### src/rtl/seq_divider.sv
// Multi-cycle signed/unsigned non-restoring divider, one quotient bit per clock.
// Result is packed {remainder, quotient}; divide-by-zero returns {dividend, all-ones}.
module seq_divider #(
    parameter int WIDTH = 32
) (
    input  logic               clock,
    input  logic               clear,
    input  logic               start,
    input  logic               signed_mode,
    input  logic [WIDTH-1:0]   dividend,
    input  logic [WIDTH-1:0]   divisor,
    output logic               busy,
    output logic               done,
    output logic               div_by_zero,
    output logic [2*WIDTH-1:0] Z
);
    localparam int CW = $clog2(WIDTH);

    typedef enum logic [1:0] {IDLE, DIVIDE, FINISH} state_t;

    state_t             state_q, state_d;
    logic [WIDTH:0]     p_q, p_d;
    logic [WIDTH-1:0]   q_q, q_d, m_q, m_d;
    logic [CW-1:0]      cnt_q, cnt_d;
    logic               sn_q, sn_d, sd_q, sd_d, zero_q, zero_d;
    logic               done_q, done_d, dbz_q, dbz_d;
    logic [2*WIDTH-1:0] z_q, z_d;

    logic               dvd_neg, dvs_neg;
    logic [WIDTH-1:0]   dvd_mag, dvs_mag, q_fix, r_fix;
    logic [WIDTH:0]     p_sh, p_step, p_fix;

    // Magnitudes are kept unsigned so that -2^(WIDTH-1) stays representable.
    assign dvd_neg = signed_mode & dividend[WIDTH-1];
    assign dvs_neg = signed_mode & divisor[WIDTH-1];
    assign dvd_mag = dvd_neg ? -dividend : dividend;
    assign dvs_mag = dvs_neg ? -divisor : divisor;

    // Add/subtract decision uses the sign of P before the shift; wrap in the
    // shifted value is harmless since the result always lands in [-M, M).
    assign p_sh   = {p_q[WIDTH-1:0], q_q[WIDTH-1]};
    assign p_step = p_q[WIDTH] ? p_sh + {1'b0, m_q} : p_sh - {1'b0, m_q};
    assign p_fix  = p_q[WIDTH] ? p_q + {1'b0, m_q} : p_q;
    assign q_fix  = (sn_q ^ sd_q) ? -q_q : q_q;
    assign r_fix  = sn_q ? -p_fix[WIDTH-1:0] : p_fix[WIDTH-1:0];

    always_ff @(posedge clock or posedge clear) begin
        if (clear) begin
            state_q <= IDLE;
            p_q     <= '0;
            q_q     <= '0;
            m_q     <= '0;
            cnt_q   <= '0;
            sn_q    <= 1'b0;
            sd_q    <= 1'b0;
            zero_q  <= 1'b0;
            done_q  <= 1'b0;
            dbz_q   <= 1'b0;
            z_q     <= '0;
        end else begin
            state_q <= state_d;
            p_q     <= p_d;
            q_q     <= q_d;
            m_q     <= m_d;
            cnt_q   <= cnt_d;
            sn_q    <= sn_d;
            sd_q    <= sd_d;
            zero_q  <= zero_d;
            done_q  <= done_d;
            dbz_q   <= dbz_d;
            z_q     <= z_d;
        end
    end

    always_comb begin
        state_d = state_q;
        case (state_q)
            IDLE:    if (start) state_d = (divisor == '0) ? FINISH : DIVIDE;
            DIVIDE:  if (cnt_q == CW'(WIDTH - 1)) state_d = FINISH;
            FINISH:  state_d = IDLE;
            default: state_d = IDLE;
        endcase
    end

    always_comb begin
        p_d    = p_q;
        q_d    = q_q;
        m_d    = m_q;
        cnt_d  = cnt_q;
        sn_d   = sn_q;
        sd_d   = sd_q;
        zero_d = zero_q;
        done_d = 1'b0;
        dbz_d  = dbz_q;
        z_d    = z_q;
        case (state_q)
            IDLE: begin
                if (start) begin
                    sn_d   = dvd_neg;
                    sd_d   = dvs_neg;
                    zero_d = (divisor == '0);
                    p_d    = '0;
                    cnt_d  = '0;
                    // Zero path carries the raw dividend through Q to the output.
                    q_d    = (divisor == '0) ? dividend : dvd_mag;
                    m_d    = dvs_mag;
                end
            end
            DIVIDE: begin
                p_d   = p_step;
                q_d   = {q_q[WIDTH-2:0], ~p_step[WIDTH]};
                cnt_d = cnt_q + CW'(1);
            end
            FINISH: begin
                done_d = 1'b1;
                if (zero_q) begin
                    z_d   = {q_q, {WIDTH{1'b1}}};
                    dbz_d = 1'b1;
                end else begin
                    z_d   = {r_fix, q_fix};
                    dbz_d = 1'b0;
                end
            end
            default: ;
        endcase
    end

    always_comb begin
        busy        = (state_q != IDLE);
        done        = done_q;
        div_by_zero = dbz_q;
        Z           = z_q;
    end
endmodule

### config.mk
export PLATFORM = asap7
export DESIGN_NAME = seq_divider
export DESIGN_NICKNAME = d
export VERILOG_FILES = /design/src/rtl/seq_divider.sv
export SDC_FILE = /design/constraint.sdc
export NUM_CORES = 1
export LEC_CHECK = 0
export ABC_AREA = 0
export BUFFER_PORTS_ARGS = -buffer_cell BUFx2_ASAP7_75t_R
export CAP_MARGIN = 20
export CORE_ASPECT_RATIO = 1.25
export CORE_MARGIN = 1.2
export CORE_UTILIZATION = 55
export CORNER = TC
export DETAILED_ROUTE_END_ITERATION = 12
export PLACE_DENSITY = 0.71
export SLEW_MARGIN = 5
export SYNTH_ARGS = -nofsm -noshare
export SYNTH_HDL_FRONTEND = slang
export SYNTH_SLANG_ARGS = --single-unit
### constraint.sdc
# times in ps, capacitances in fF
create_clock -name clock -period 730 [get_ports clock]
set_input_delay 36.5 -clock clock [delete_from_list [all_inputs] [get_ports clock]]
set_output_delay 36.5 -clock clock [all_outputs]
set_load 5 [all_outputs]
* Word level (Yosys, flattened, before mapping)
Cells that the tools add are included.
Storage, ports and cells: bits in registers 173, bits in latches 0, bits in writable memories 0, ROM bits 0, output and inout port bits 67, logic and storage cells 55, memories 0
Cells by class: $add $sub $neg 8, $mul 0, divide/modulo/power cells 0, $lt $le $gt $ge 0, eq/ne operators 5, shifts and indexed selects 0, mux-type cells 20, bitwise operators 4, reduce and logical (&&, ||, !) cells 7
Operator list (count):
- two-way mux 32 bit | 7
- negator 32 bit | 4
- two-way mux 33 bit | 2
- one-hot mux 33 bit (2 select lines) | 1
- two-way mux 64 bit | 1
- one-hot mux 32 bit (2 select lines) | 1
- adder 33 x 32 -> 33 bit | 1
- subtractor 33 x 32 -> 33 bit | 1
- adder 32 bit | 1
- zero test 32 bit | 1
- one-hot mux 5 bit (2 select lines) | 1
- two-way mux 2 bit | 3
- AND reduction 2 bit | 3
- adder 5 x 1 -> 5 bit, second input constant | 1
- equality test 5 bit, second input constant | 1
- two-way mux 5 bit | 1
- != test 2 bit, second input constant | 2
- one-hot mux 2 bit (2 select lines) | 1
- nonzero test 2 bit | 2
- bitwise AND 1 bit | 2
- equality test 2 x 1 -> 1 bit, second input constant | 1
- equality test 2 bit, second input constant | 1
- zero test 2 bit | 1
- two-way mux 1 bit | 2
- other kinds (2) | 2

* Logic depth before layout (Yosys ltp)
Gate-level depths: netlist of run 1.
depth after elaboration 5, gate-level depth with buffers 19, gate-level depth less buffers 14

* Worst setup path after synthesis of run 1
No wires, ideal clock.
path kind register -> register, from register p_q[32], to register p_q[32], library setup time 26.9 ps, arrival time 626.7 ps, required time 703.1 ps, path slack 76.4 ps, stages on the path, launching flop included 20, path buffers 6, cells stage by stage DFFASRHQNx1 -> BUFx2 -> BUFx2 -> BUFx2 -> BUFx2 -> BUFx2 -> BUFx2 -> AND2x2 -> XNOR2x2 -> FAx1 -> NOR2x1 -> AO31x2 -> AOI21x1 -> OA221x2 -> OA21x2 -> OA21x2 -> OA31x2 -> OA31x2 -> XNOR2x2 -> OAI22x1
On the way: longest elaborated chain between the ends 2
RTL lines:
- start, declared | line 22 | logic [WIDTH:0] p_q, p_d;
- start signal, assigned | line 62 | p_q <= p_d;
- two-way mux 33 bit | line 42 | assign p_step = p_q[WIDTH] ? p_sh + {1'b0, m_q} : p_sh - {1'b0, m_q};
- one-hot mux 33 bit (2 select lines) | line 96 | case (state_q)
Every way passes these cells. A chain may end at the register's enable or synchronous reset.

* Worst setup path after layout of run 1
from register m_q[1], to register q_q[0]
On the way: longest elaborated chain between the ends 4
RTL lines:
- start, declared | line 23 | logic [WIDTH-1:0] q_q, q_d, m_q, m_d;
- start signal, assigned | line 64 | m_q <= m_d;
- subtractor 33 x 32 -> 33 bit or adder 33 x 32 -> 33 bit (tied branches) | line 42
- two-way mux 33 bit * | line 42
- inverter 1 bit * | line 111 | q_d = {q_q[WIDTH-2:0], ~p_step[WIDTH]};
- one-hot mux 32 bit (2 select lines) * | line 96
- end signal, assigned | line 63 | q_q <= q_d;
- end, declared | line 23
Every way passes the cells marked *; elsewhere a longest branch is shown, timed or not.

==> impl_metrics.yaml, run 1 <==
sta:
  slew_viol_final: 0
  timing.fmax_mhz: 1550
  min_period_ps: 644
  fin_tns_setup_ps: 0
  maxSlewHeadroom_pct: 15.8
  finalSetupViolCount: 0
  worst_pin_slew_ps: 270
  rsz0062_at_grt: "false"
  hold_viol: 0
  post-route-period-util_pct: 88.3
  worst_slack_ps: 85.5
  skew_ps: 11.4
logic_synthesis:
  synth-seq-cells: 173
  netlist_top_cells_count: "DFFASRHQNx1 (173), BUFx2 (172), INVx1 (170)"
  ys_types: 44
  synth_top_cell_area_share_pct: 22.9
  netlist_area_sq_um: 287
  syn_avg_cell_area_sq_um: 0.127
  synthCells: 2249
  ys_warn_count: 1
  synth.most_common_cell: "DFFASRHQNx1"
  synthArstFlopShare_pct: 100
  yosysSeqAreaShare_pct: 22.9
  synth_top_area_cell: "DFFASRHQNx1"
  yosys_most_used_dff: "DFFASRHQNx1"
  netlist_top_cells_area: "DFFASRHQNx1 (23%), XNOR2x2 (8.9%), BUFx2 (4.4%), OA21x2 (4.1%), NAND2x1 (3.9%)"
pwr:
  p_int_w: 0.00220
  power_density_mw_per_mm2: 13500
  p_comb_share_pct: 73.8
  p_clk_share_pct: 7.8
  power_frac_seq_pct: 18.5
  power_leakage_nw: 221
  peakVddDrop_v: 0.00455
  netSwitchingFraction_pct: 47.7
  p_switching_w: 0.00201
placement:
  dp_hpwl_um: 5770
  place.gp.congestion: 0.622
  dp_cells: 2604
  port_buffers: 134
  dp_slack_ps: 81.5
worst_hold_path:
  hold_path_depth: 3
  hp-class: "in -> reg"
clocking:
  clk_pin_slew_ps: 17
  clockBufferDepth: 2
  post_cts_resized: 0
  clkLatencyLatePin_ps: 87
  h-tree-depth: 4
  cts_buffers: 17
  cts_root_buf: "BUFx8"
  tritoncts: "done"
  cts.sink_count: 173
  hold_buffers: 47
  cts_setup_buffers: 0
job:
  max_cap_viol_count: 0
drt:
  wl_m2_um: 2570
  drt_iter0_markers: 636
  dr.pass1.iters: 4
  detail-route-antenna-nets: 0
  wl_um: 7690
  wl_m4_um: 817
  avgViaCountPerCell: 8.69
  dr_wl_m3_um: 4100
  vias: 23389
  wl_per_cell_um: 2.86
  drc: 0
die:
  ios: 135
  start_util_pct: 56.1
  die_w_um: 22.8
  coreArea_sq_um: 511
  die_area_sq_um: 637
  die_y_um: 27.9
  fp-row-count: 93
critical_path:
  cp-start-kind: "flop"
  crit_family: "simple AND/OR/NAND/NOR gates"
  required_ps: 796
  cp_max_fo: 15
  worstPathCellList: "AND5x1 -> AND5x1 -> NOR3x1 -> OR5x1 -> OR2x2 -> OR4x1 -> OR2x2 -> OA221x2 -> OA31x2 -> XNOR2x2 -> OA211x2"
  arrival_ps: 710
  r2r_cells: 11
  critPathMaxStageDelay_ps: 111
  slowest_stage: "DFFASRHQNx1"
  cp_num_cells: 11
  endpoint_kind: "flop"
  critPathKind: "reg -> reg"
  path_buf_inv: 0
grt:
  grt_pass1_wl_um: 11500
  grt.total_usage_pct: 14.2
  grt_pass1_vias: 20584
  grt_start_max_net_pins: 89
  grt_overflow: 0
outcome:
  status: "finished, final reports clean"
cells_and_area:
  final_cells: 2690
  area_growth_syn_to_layout_pct: 8.97
  final_util_pct: 61.1
  diodes: 0
  nets: 2561
  drive_above_1_share_pct: 38.8
## sequential cells by signal, summed over array words and instances (netlist names), 2 cells and up
signal and cells:
Z 64, q_q 32, p_q 33, m_q 32
cnt_q 5, state_q 2
## through the flow
stage / cell area [sq um] / power [W] / hold slack [ps]
floorplan: 294 / 0.00347 / 47.2
global placement: 300 / 0.00381 / 56.9
detailed placement: 300 / 0.00384 / 57.2
CTS: 312 / 0.00418 / 0.00957
global route: 312 / 0.00434 / 0.452
finish: 312 / 0.00421 / 4.77
## power groups by stage
stage | Combinational [W] | Sequential [W] | Clock, W
3_3_place_gp | 0.00303 | 0.000774 | 0
2_1_floorplan | 0.00287 | 0.000594 | 0
4_1_cts | 0.00308 | 0.000772 | 0.000329
6_report | 0.00310 | 0.000777 | 0.000327
3_5_place_dp | 0.00307 | 0.000777 | 0
5_1_grt | 0.00321 | 0.000788 | 0.000338
## final timing paths
path                            slack [ps]               start                   to
worst max register to register          86  m_q[1]$_DFFE_PP0P_   q_q[0]$_DFFE_PP0P_
max in group asynchronous              541               clear   p_q[8]$_DFFE_PP0P_
min in group asynchronous               11               clear    Z[26]$_DFFE_PP0P_
worst min register to register          57   Z[21]$_DFFE_PP0P_    Z[21]$_DFFE_PP0P_
worst min-delay path                     5         divisor[14]  m_q[14]$_DFFE_PP0P_
worst max-delay path                    86  m_q[1]$_DFFE_PP0P_   q_q[0]$_DFFE_PP0P_
## placed cells by master, fill, tap and decap left out, drive strengths merged, types with 98 or more instances in the layout
cell	synthesis	final
BUF	175	246
AO21	123	123
DFFASRHQN	173	173
AND2	112	112
OR3	107	107
AND3	98	98
TIEHI	1	173
NAND2	129	129
XNOR2	184	184
INV	170	178
OA21	116	116
## tightest hold or removal path, delay by kind of cell
| kind | cells | cell delay [ps] |
|---|---|---|
| buffers and inverters | 1 | 19 |
| AO/OA/AOI/OAI | 1 | 22 |
| XOR/XNOR | 1 | 27 |
## routing by layer
| metal | up-vias | global-route usage [%] | part of all wire, % |
|---|---|---|---|
| M7 | - | 0.00887 | 0 |
| M5 | 0 | 2.90 | 2.7 |
| M6 | 0 | 0 | 0 |
| M4 | 154 | 3.38 | 11 |
| M1 | 8423 | - | - |
| M3 | 1767 | 31.9 | 53 |
| M2 | 13045 | 30.3 | 33 |
## cells by family (layout without fill, tap and decap cells)
logic type / count (synthesis) / count (layout) / synth area share [%]
compound gates: 644 / 644 / 28.0
buf+inv: 345 / 428 / 7.06
simple gates: 812 / 812 / 26.9
flops: 173 / 173 / 22.9
xor+xnor: 243 / 243 / 13.7
fa+ha+maj: 31 / 31 / 1.47
other cells: 1 / 173 / 0.0153
## layout make-up
cell class,count,area [sq um]
flip-flops and latches,173,65.6
multi-input cells,1730,201
clock buffers,20,5.92
repair buffers,226,17.4
clock inverters,12,2.22
inverters,170,7.51
tie cells,173,7.57
fillers,2734,199
well taps,186,5.42
(Power assumes the default switching activity.)
==> inputs of run 2 (changes only) <==
- CORE_MARGIN: 1.2 -> 0.5
==> run 2 against run 1 <==
Effect of this change:
- clock power about the same
- hold slack worse by 0.49 ps
- cell area increased by 0.31%
- register-to-register slack improved by 27 ps
- die area shrank 11%
- via count fell by 2.7%
- largest cell class unchanged
==> impl_metrics.yaml, run 2 (synthesis gave the netlist of run 1 again) <==
critical_path:
  cp-start-kind: "flop"
  path_buf_inv: 0
  slowest_stage: "DFFASRHQNx1"
  crit_family: "simple AND/OR/NAND/NOR gates"
  worstPathCellList: "AND5x1 -> AND5x1 -> NOR3x1 -> OR5x1 -> OR2x2 -> OR4x1 -> OR2x2 -> OA221x2 -> OA31x2 -> XNOR2x2 -> OA211x2"
  arrival_ps: 680
  r2r_start: "m_q[2]$_DFFE_PP0P_"
  critPathKind: "reg -> reg"
  cp_max_fo: 15
  cp-startpoint: "m_q[2]$_DFFE_PP0P_"
  required_ps: 792
  endpoint_kind: "flop"
  critPathMaxStageDelay_ps: 96
pwr:
  peakVddDrop_v: 0.00440
  totalPowerFinal_w: 0.00417
  power_density_mw_per_mm2: 13300
  power_leakage_nw: 221
drt:
  drt_iter0_markers: 459
  dr.pass1.iters: 4
  wl_per_cell_um: 2.57
  drc: 0
  avgViaCountPerCell: 8.46
  wl_um: 6910
  vias: 22753
  detail-route-antenna-nets: 0
sta:
  worst_pin_slew_ps: 231
  hold_viol: 0
  finalSetupViolCount: 0
  skew_ps: 8.61
  hold_ws_ps: 4.28
  maxSlewHeadroom_pct: 27.7
  timing.fmax_mhz: 1620
  rsz0062_at_grt: "false"
  min_period_ps: 618
  post-route-period-util_pct: 84.6
  fin_tns_setup_ps: 0
  slew_viol_final: 0
grt:
  grt.total_usage_pct: 14.5
  grt_pass1_vias: 20462
  grt_pass1_wl_um: 10600
  grt_overflow: 0
  grt_start_max_net_pins: 116
die:
  ios: 135
  coreArea_sq_um: 517
  start_util_pct: 55.5
  die_w_um: 21.4
  die_area_sq_um: 568
  fp-row-count: 94
  die_y_um: 26.5
worst_hold_path:
  hold_start: "divisor[26]"
  hp-class: "in -> reg"
clocking:
  cts_buffers: 17
  tritoncts: "done"
  post_cts_resized: 0
  cts.sink_count: 173
  h-tree-depth: 4
  clkLatencyLatePin_ps: 84
  cts_root_buf: "BUFx8"
  clk_pin_slew_ps: 16
  clockBufferDepth: 2
  cts_setup_buffers: 0
cells_and_area:
  nets: 2560
  largest_reg_flops: 64
  diodes: 0
  area_growth_syn_to_layout_pct: 9.31
  layout_common_cells: "BUFx2 (182), DFFASRHQNx1 (173), TIEHIx1 (173)"
  layout_commonest_cell: "BUFx2"
  final_util_pct: 60.7
  drive_above_1_share_pct: 38.8
placement:
  dp_hpwl_um: 5230
  port_buffers: 134
  place.gp.congestion: 0.630
outcome:
  status: "finished, final reports clean"
job:
  max_cap_viol_count: 0
-- run 2: what timing repair did --
item / 4_1_cts / 5_1_grt
hold endpoints to repair: 103 / 0
hold buffers: 48 / 0
endpoints found under the setup margin: 0 / 0
-- run 2: path summary, 6_finish.rpt --
path / to / slack [ps] / depth (start not counted)
worst max-delay path: q_q[0]$_DFFE_PP0P_ / 112 / 11
worst min register to register: Z[28]$_DFFE_PP0P_ / 57 / 1
worst min-delay path: m_q[26]$_DFFE_PP0P_ / 4 / 3
worst max register to register: q_q[0]$_DFFE_PP0P_ / 112 / 11
max in group asynchronous: p_q[22]$_DFFE_PP0P_ / 565 / 5
min in group asynchronous: Z[32]$_DFFE_PP0P_ / 5 / 4
-- run 2: metrics by stage --
| step | instances | cell area (sq um) | worst slack [ps] |
|---|---|---|---|
| 6_report | 2691 | 313 | 112 |
| 4_1_cts | 2691 | 313 | 113 |
| 5_1_grt | 2691 | 313 | 96.2 |
| 3_3_place_gp | 2611 | 301 | 91.6 |
| 2_1_floorplan | 2421 | 294 | 76.4 |
| 3_5_place_dp | 2611 | 301 | 86.6 |
-- run 2: power by group --
| group | switching (W) | internal, W | leakage [nW] | total (W) |
|---|---|---|---|---|
| Sequential | 0.000251 | 0.000490 | 30.7 | 0.000741 |
| Combinational | 0.00157 | 0.00152 | 179 | 0.00310 |
| Clock | 0.000149 | 0.000177 | 11.2 | 0.000327 |
-- run 2: worst min-delay path: stages --
cell and delay [ps]:
BUFx2 17, XNOR2x2 26, OA21x2 22
-- run 2: per-layer routing --
metal / global-route usage (%) / up-vias / wire length (um)
M4: 2.34 / 160 / 690
M7: 0.00983 / - / 0
M3: 32.8 / 1448 / 3720
M2: 32.0 / 12722 / 2340
M1: - / 8417 / -
M5: 3.02 / 6 / 163
M6: 0 / 0 / 6
-- run 2: final cells by class --
class	instances	area [sq um]
Clock buffer	18	5.51
Clock inverter	14	3.60
Fill cell	2806	203
Inverter	170	7.51
Multi-Input combinational cell	1730	201
Sequential cell	173	65.6
Tap cell	188	5.48
Tie cell	173	7.57
Timing Repair Buffer	225	17.3
==> inputs of run 3 (changes only) <==
- clock period: 730 -> 613 ps (I/O delays scaled with it)
==> run 3 against run 2 <==
Effect of this change:
- clock skew fell by 0.15 ps
- cell count is 2.7% higher
- sequential share of layout area shrank 0.34 points
- clock power is 16% higher
- worst setup slack worse by 94 ps
- global-route usage up 0.45 points
- total power rose by 21%
- hold slack lost 0.15 ps
- combinational power up 24%
- critical path depth rose by 2
- sequential power rose by 10%
- flip-flop and latch count unchanged
- critical endpoint is now Z[60]$_DFFE_PP0P_
- largest cell class unchanged
==> impl_metrics.yaml, run 3 (synthesis gave the netlist of run 1 again) <==
sta:
  rsz0062_at_grt: "false"
  skew_ps: 8.46
  slew_viol_final: 0
  fin_tns_setup_ps: 0
  post-route-period-util_pct: 97.0
  worst_pin_slew_ps: 319
  min_period_ps: 595
  timing.fmax_mhz: 1680
  finalSetupViolCount: 0
  worst_slack_ps: 18.1
  maxSlewHeadroom_pct: 0.171
  hold_viol: 0
placement:
  place.gp.congestion: 0.618
  place_area_sq_um: 306
  dp_slack_ps: 11.1
  port_buffers: 134
  dp_hpwl_um: 5520
  dp_cells: 2663
die:
  die_area_sq_um: 568
  die_y_um: 26.5
  coreArea_sq_um: 517
  fp-row-count: 94
  ios: 135
  die_w_um: 21.4
  start_util_pct: 55.5
drt:
  avgViaCountPerCell: 8.43
  drc: 0
  wl_um: 7150
  vias: 23290
  dr.pass1.iters: 4
  drt_iter0_markers: 592
  wl_per_cell_um: 2.59
  detail-route-antenna-nets: 0
cells_and_area:
  nets: 2632
  final_cells: 2763
  area_growth_syn_to_layout_pct: 11.1
  final_cell_area_sq_um: 319
  layout_commonest_cell: "BUFx2"
  layout_common_cells: "BUFx2 (202), DFFASRHQNx1 (173), TIEHIx1 (173)"
  drive_above_1_share_pct: 40.5
  largest_reg_flops: 64
  diodes: 0
critical_path:
  arrival_ps: 652
  cp_max_fo: 7
  critPathKind: "reg -> reg"
  cp-start-kind: "flop"
  endpoint_kind: "flop"
  regToRegSetupSlack_ps: 18
  required_ps: 670
clocking:
  tritoncts: "done"
  clockBufferDepth: 2
  cts.sink_count: 173
  cts_root_buf: "BUFx8"
  clkLatencyLatePin_ps: 84
  clk_pin_slew_ps: 15
  cts_buffers: 17
  h-tree-depth: 4
outcome:
  status: "finished, final reports clean"
pwr:
  peakVddDrop_v: 0.00520
  power_leakage_nw: 229
  power_density_mw_per_mm2: 15800
job:
  max_cap_viol_count: 0
worst_hold_path:
  hp-class: "in -> reg"
grt:
  grt_start_max_net_pins: 78
  grt.total_usage_pct: 15.0
  grt_overflow: 0
  grt_pass1_vias: 20705
  grt_pass1_wl_um: 10900
[run 3: final cells by class]
class                           instances  area (sq um)
Clock inverter                         13          2.48
Fill cell                            2833           198
Multi-Input combinational cell       1730           201
Tap cell                              188          5.48
Inverter                              170          7.51
Sequential cell                       173          65.6
Timing Repair Buffer                  297          23.5
Tie cell                              173          7.57
Clock buffer                           19          5.66
[run 3: layer usage]
metal  wire (um)  part of all wire [%]  vias up  global-route usage [%]
M5           188                   2.6        6                    3.42
M6             1                 0.014        2                       0
M3          3810                    53     1650                    33.2
M7             1                 0.014        -                       0
M1             -                     -     8563                       -
M2          2410                    34    12917                    33.8
M4           745                    10      152                    2.00
[run 3: critical path: stages, from the launching register on]
cell	delay, ps
DFFASRHQNx1	77
INVx1	30
FAx1	33
MAJx2	40
OAI21x1	27
AO221x1	38
AND4x1	37
AND5x1	53
OA211x2	42
AND5x1	59
AND5x1	52
AO31x2	26
XNOR2x2	36
AOI221x1	15
[run 3: worst paths after layout]
path                               startpoint                   to  depth (start not counted)
min in group asynchronous               clear   q_q[1]$_DFFE_PP0P_                          4
setup / recovery           m_q[1]$_DFFE_PP0P_    Z[60]$_DFFE_PP0P_                         13
hold reg to reg             Z[17]$_DFFE_PP0P_    Z[17]$_DFFE_PP0P_                          1
setup reg to reg           m_q[1]$_DFFE_PP0P_    Z[60]$_DFFE_PP0P_                         13
hold / removal                   dividend[30]  q_q[30]$_DFFE_PP0P_                          4
max in group asynchronous               clear  p_q[17]$_DFFE_PP0P_                          5
[run 3: through the flow]
step | util [%] | hold WS [ps] | power [W]
global route | 61.7 | 2.78 | 0.00519
CTS | 61.7 | 0.00247 | 0.00500
global placement | 59.1 | 56.7 | 0.00457
detailed placement | 59.1 | 57.2 | 0.00462
floorplan | - | 41.3 | 0.00413
finish | 61.7 | 4.12 | 0.00504
[run 3: what timing repair did]
action | in CTS | in global routing
setup endpoints to repair | 0 | 0
resized for setup | 0 | 0
hold endpoints to repair | 118 | 0
hold buffers | 68 | 0
setup buffers | 0 | 0
[run 3: where the power goes]
group | leakage [nW] | total (W) | switching (W) | internal, W
Combinational | 187 | 0.00384 | 0.00197 | 0.00187
Clock | 10.8 | 0.000379 | 0.000169 | 0.000210
Sequential | 30.7 | 0.000815 | 0.000232 | 0.000583
Total | 229 | 0.00504 | 0.00237 | 0.00266
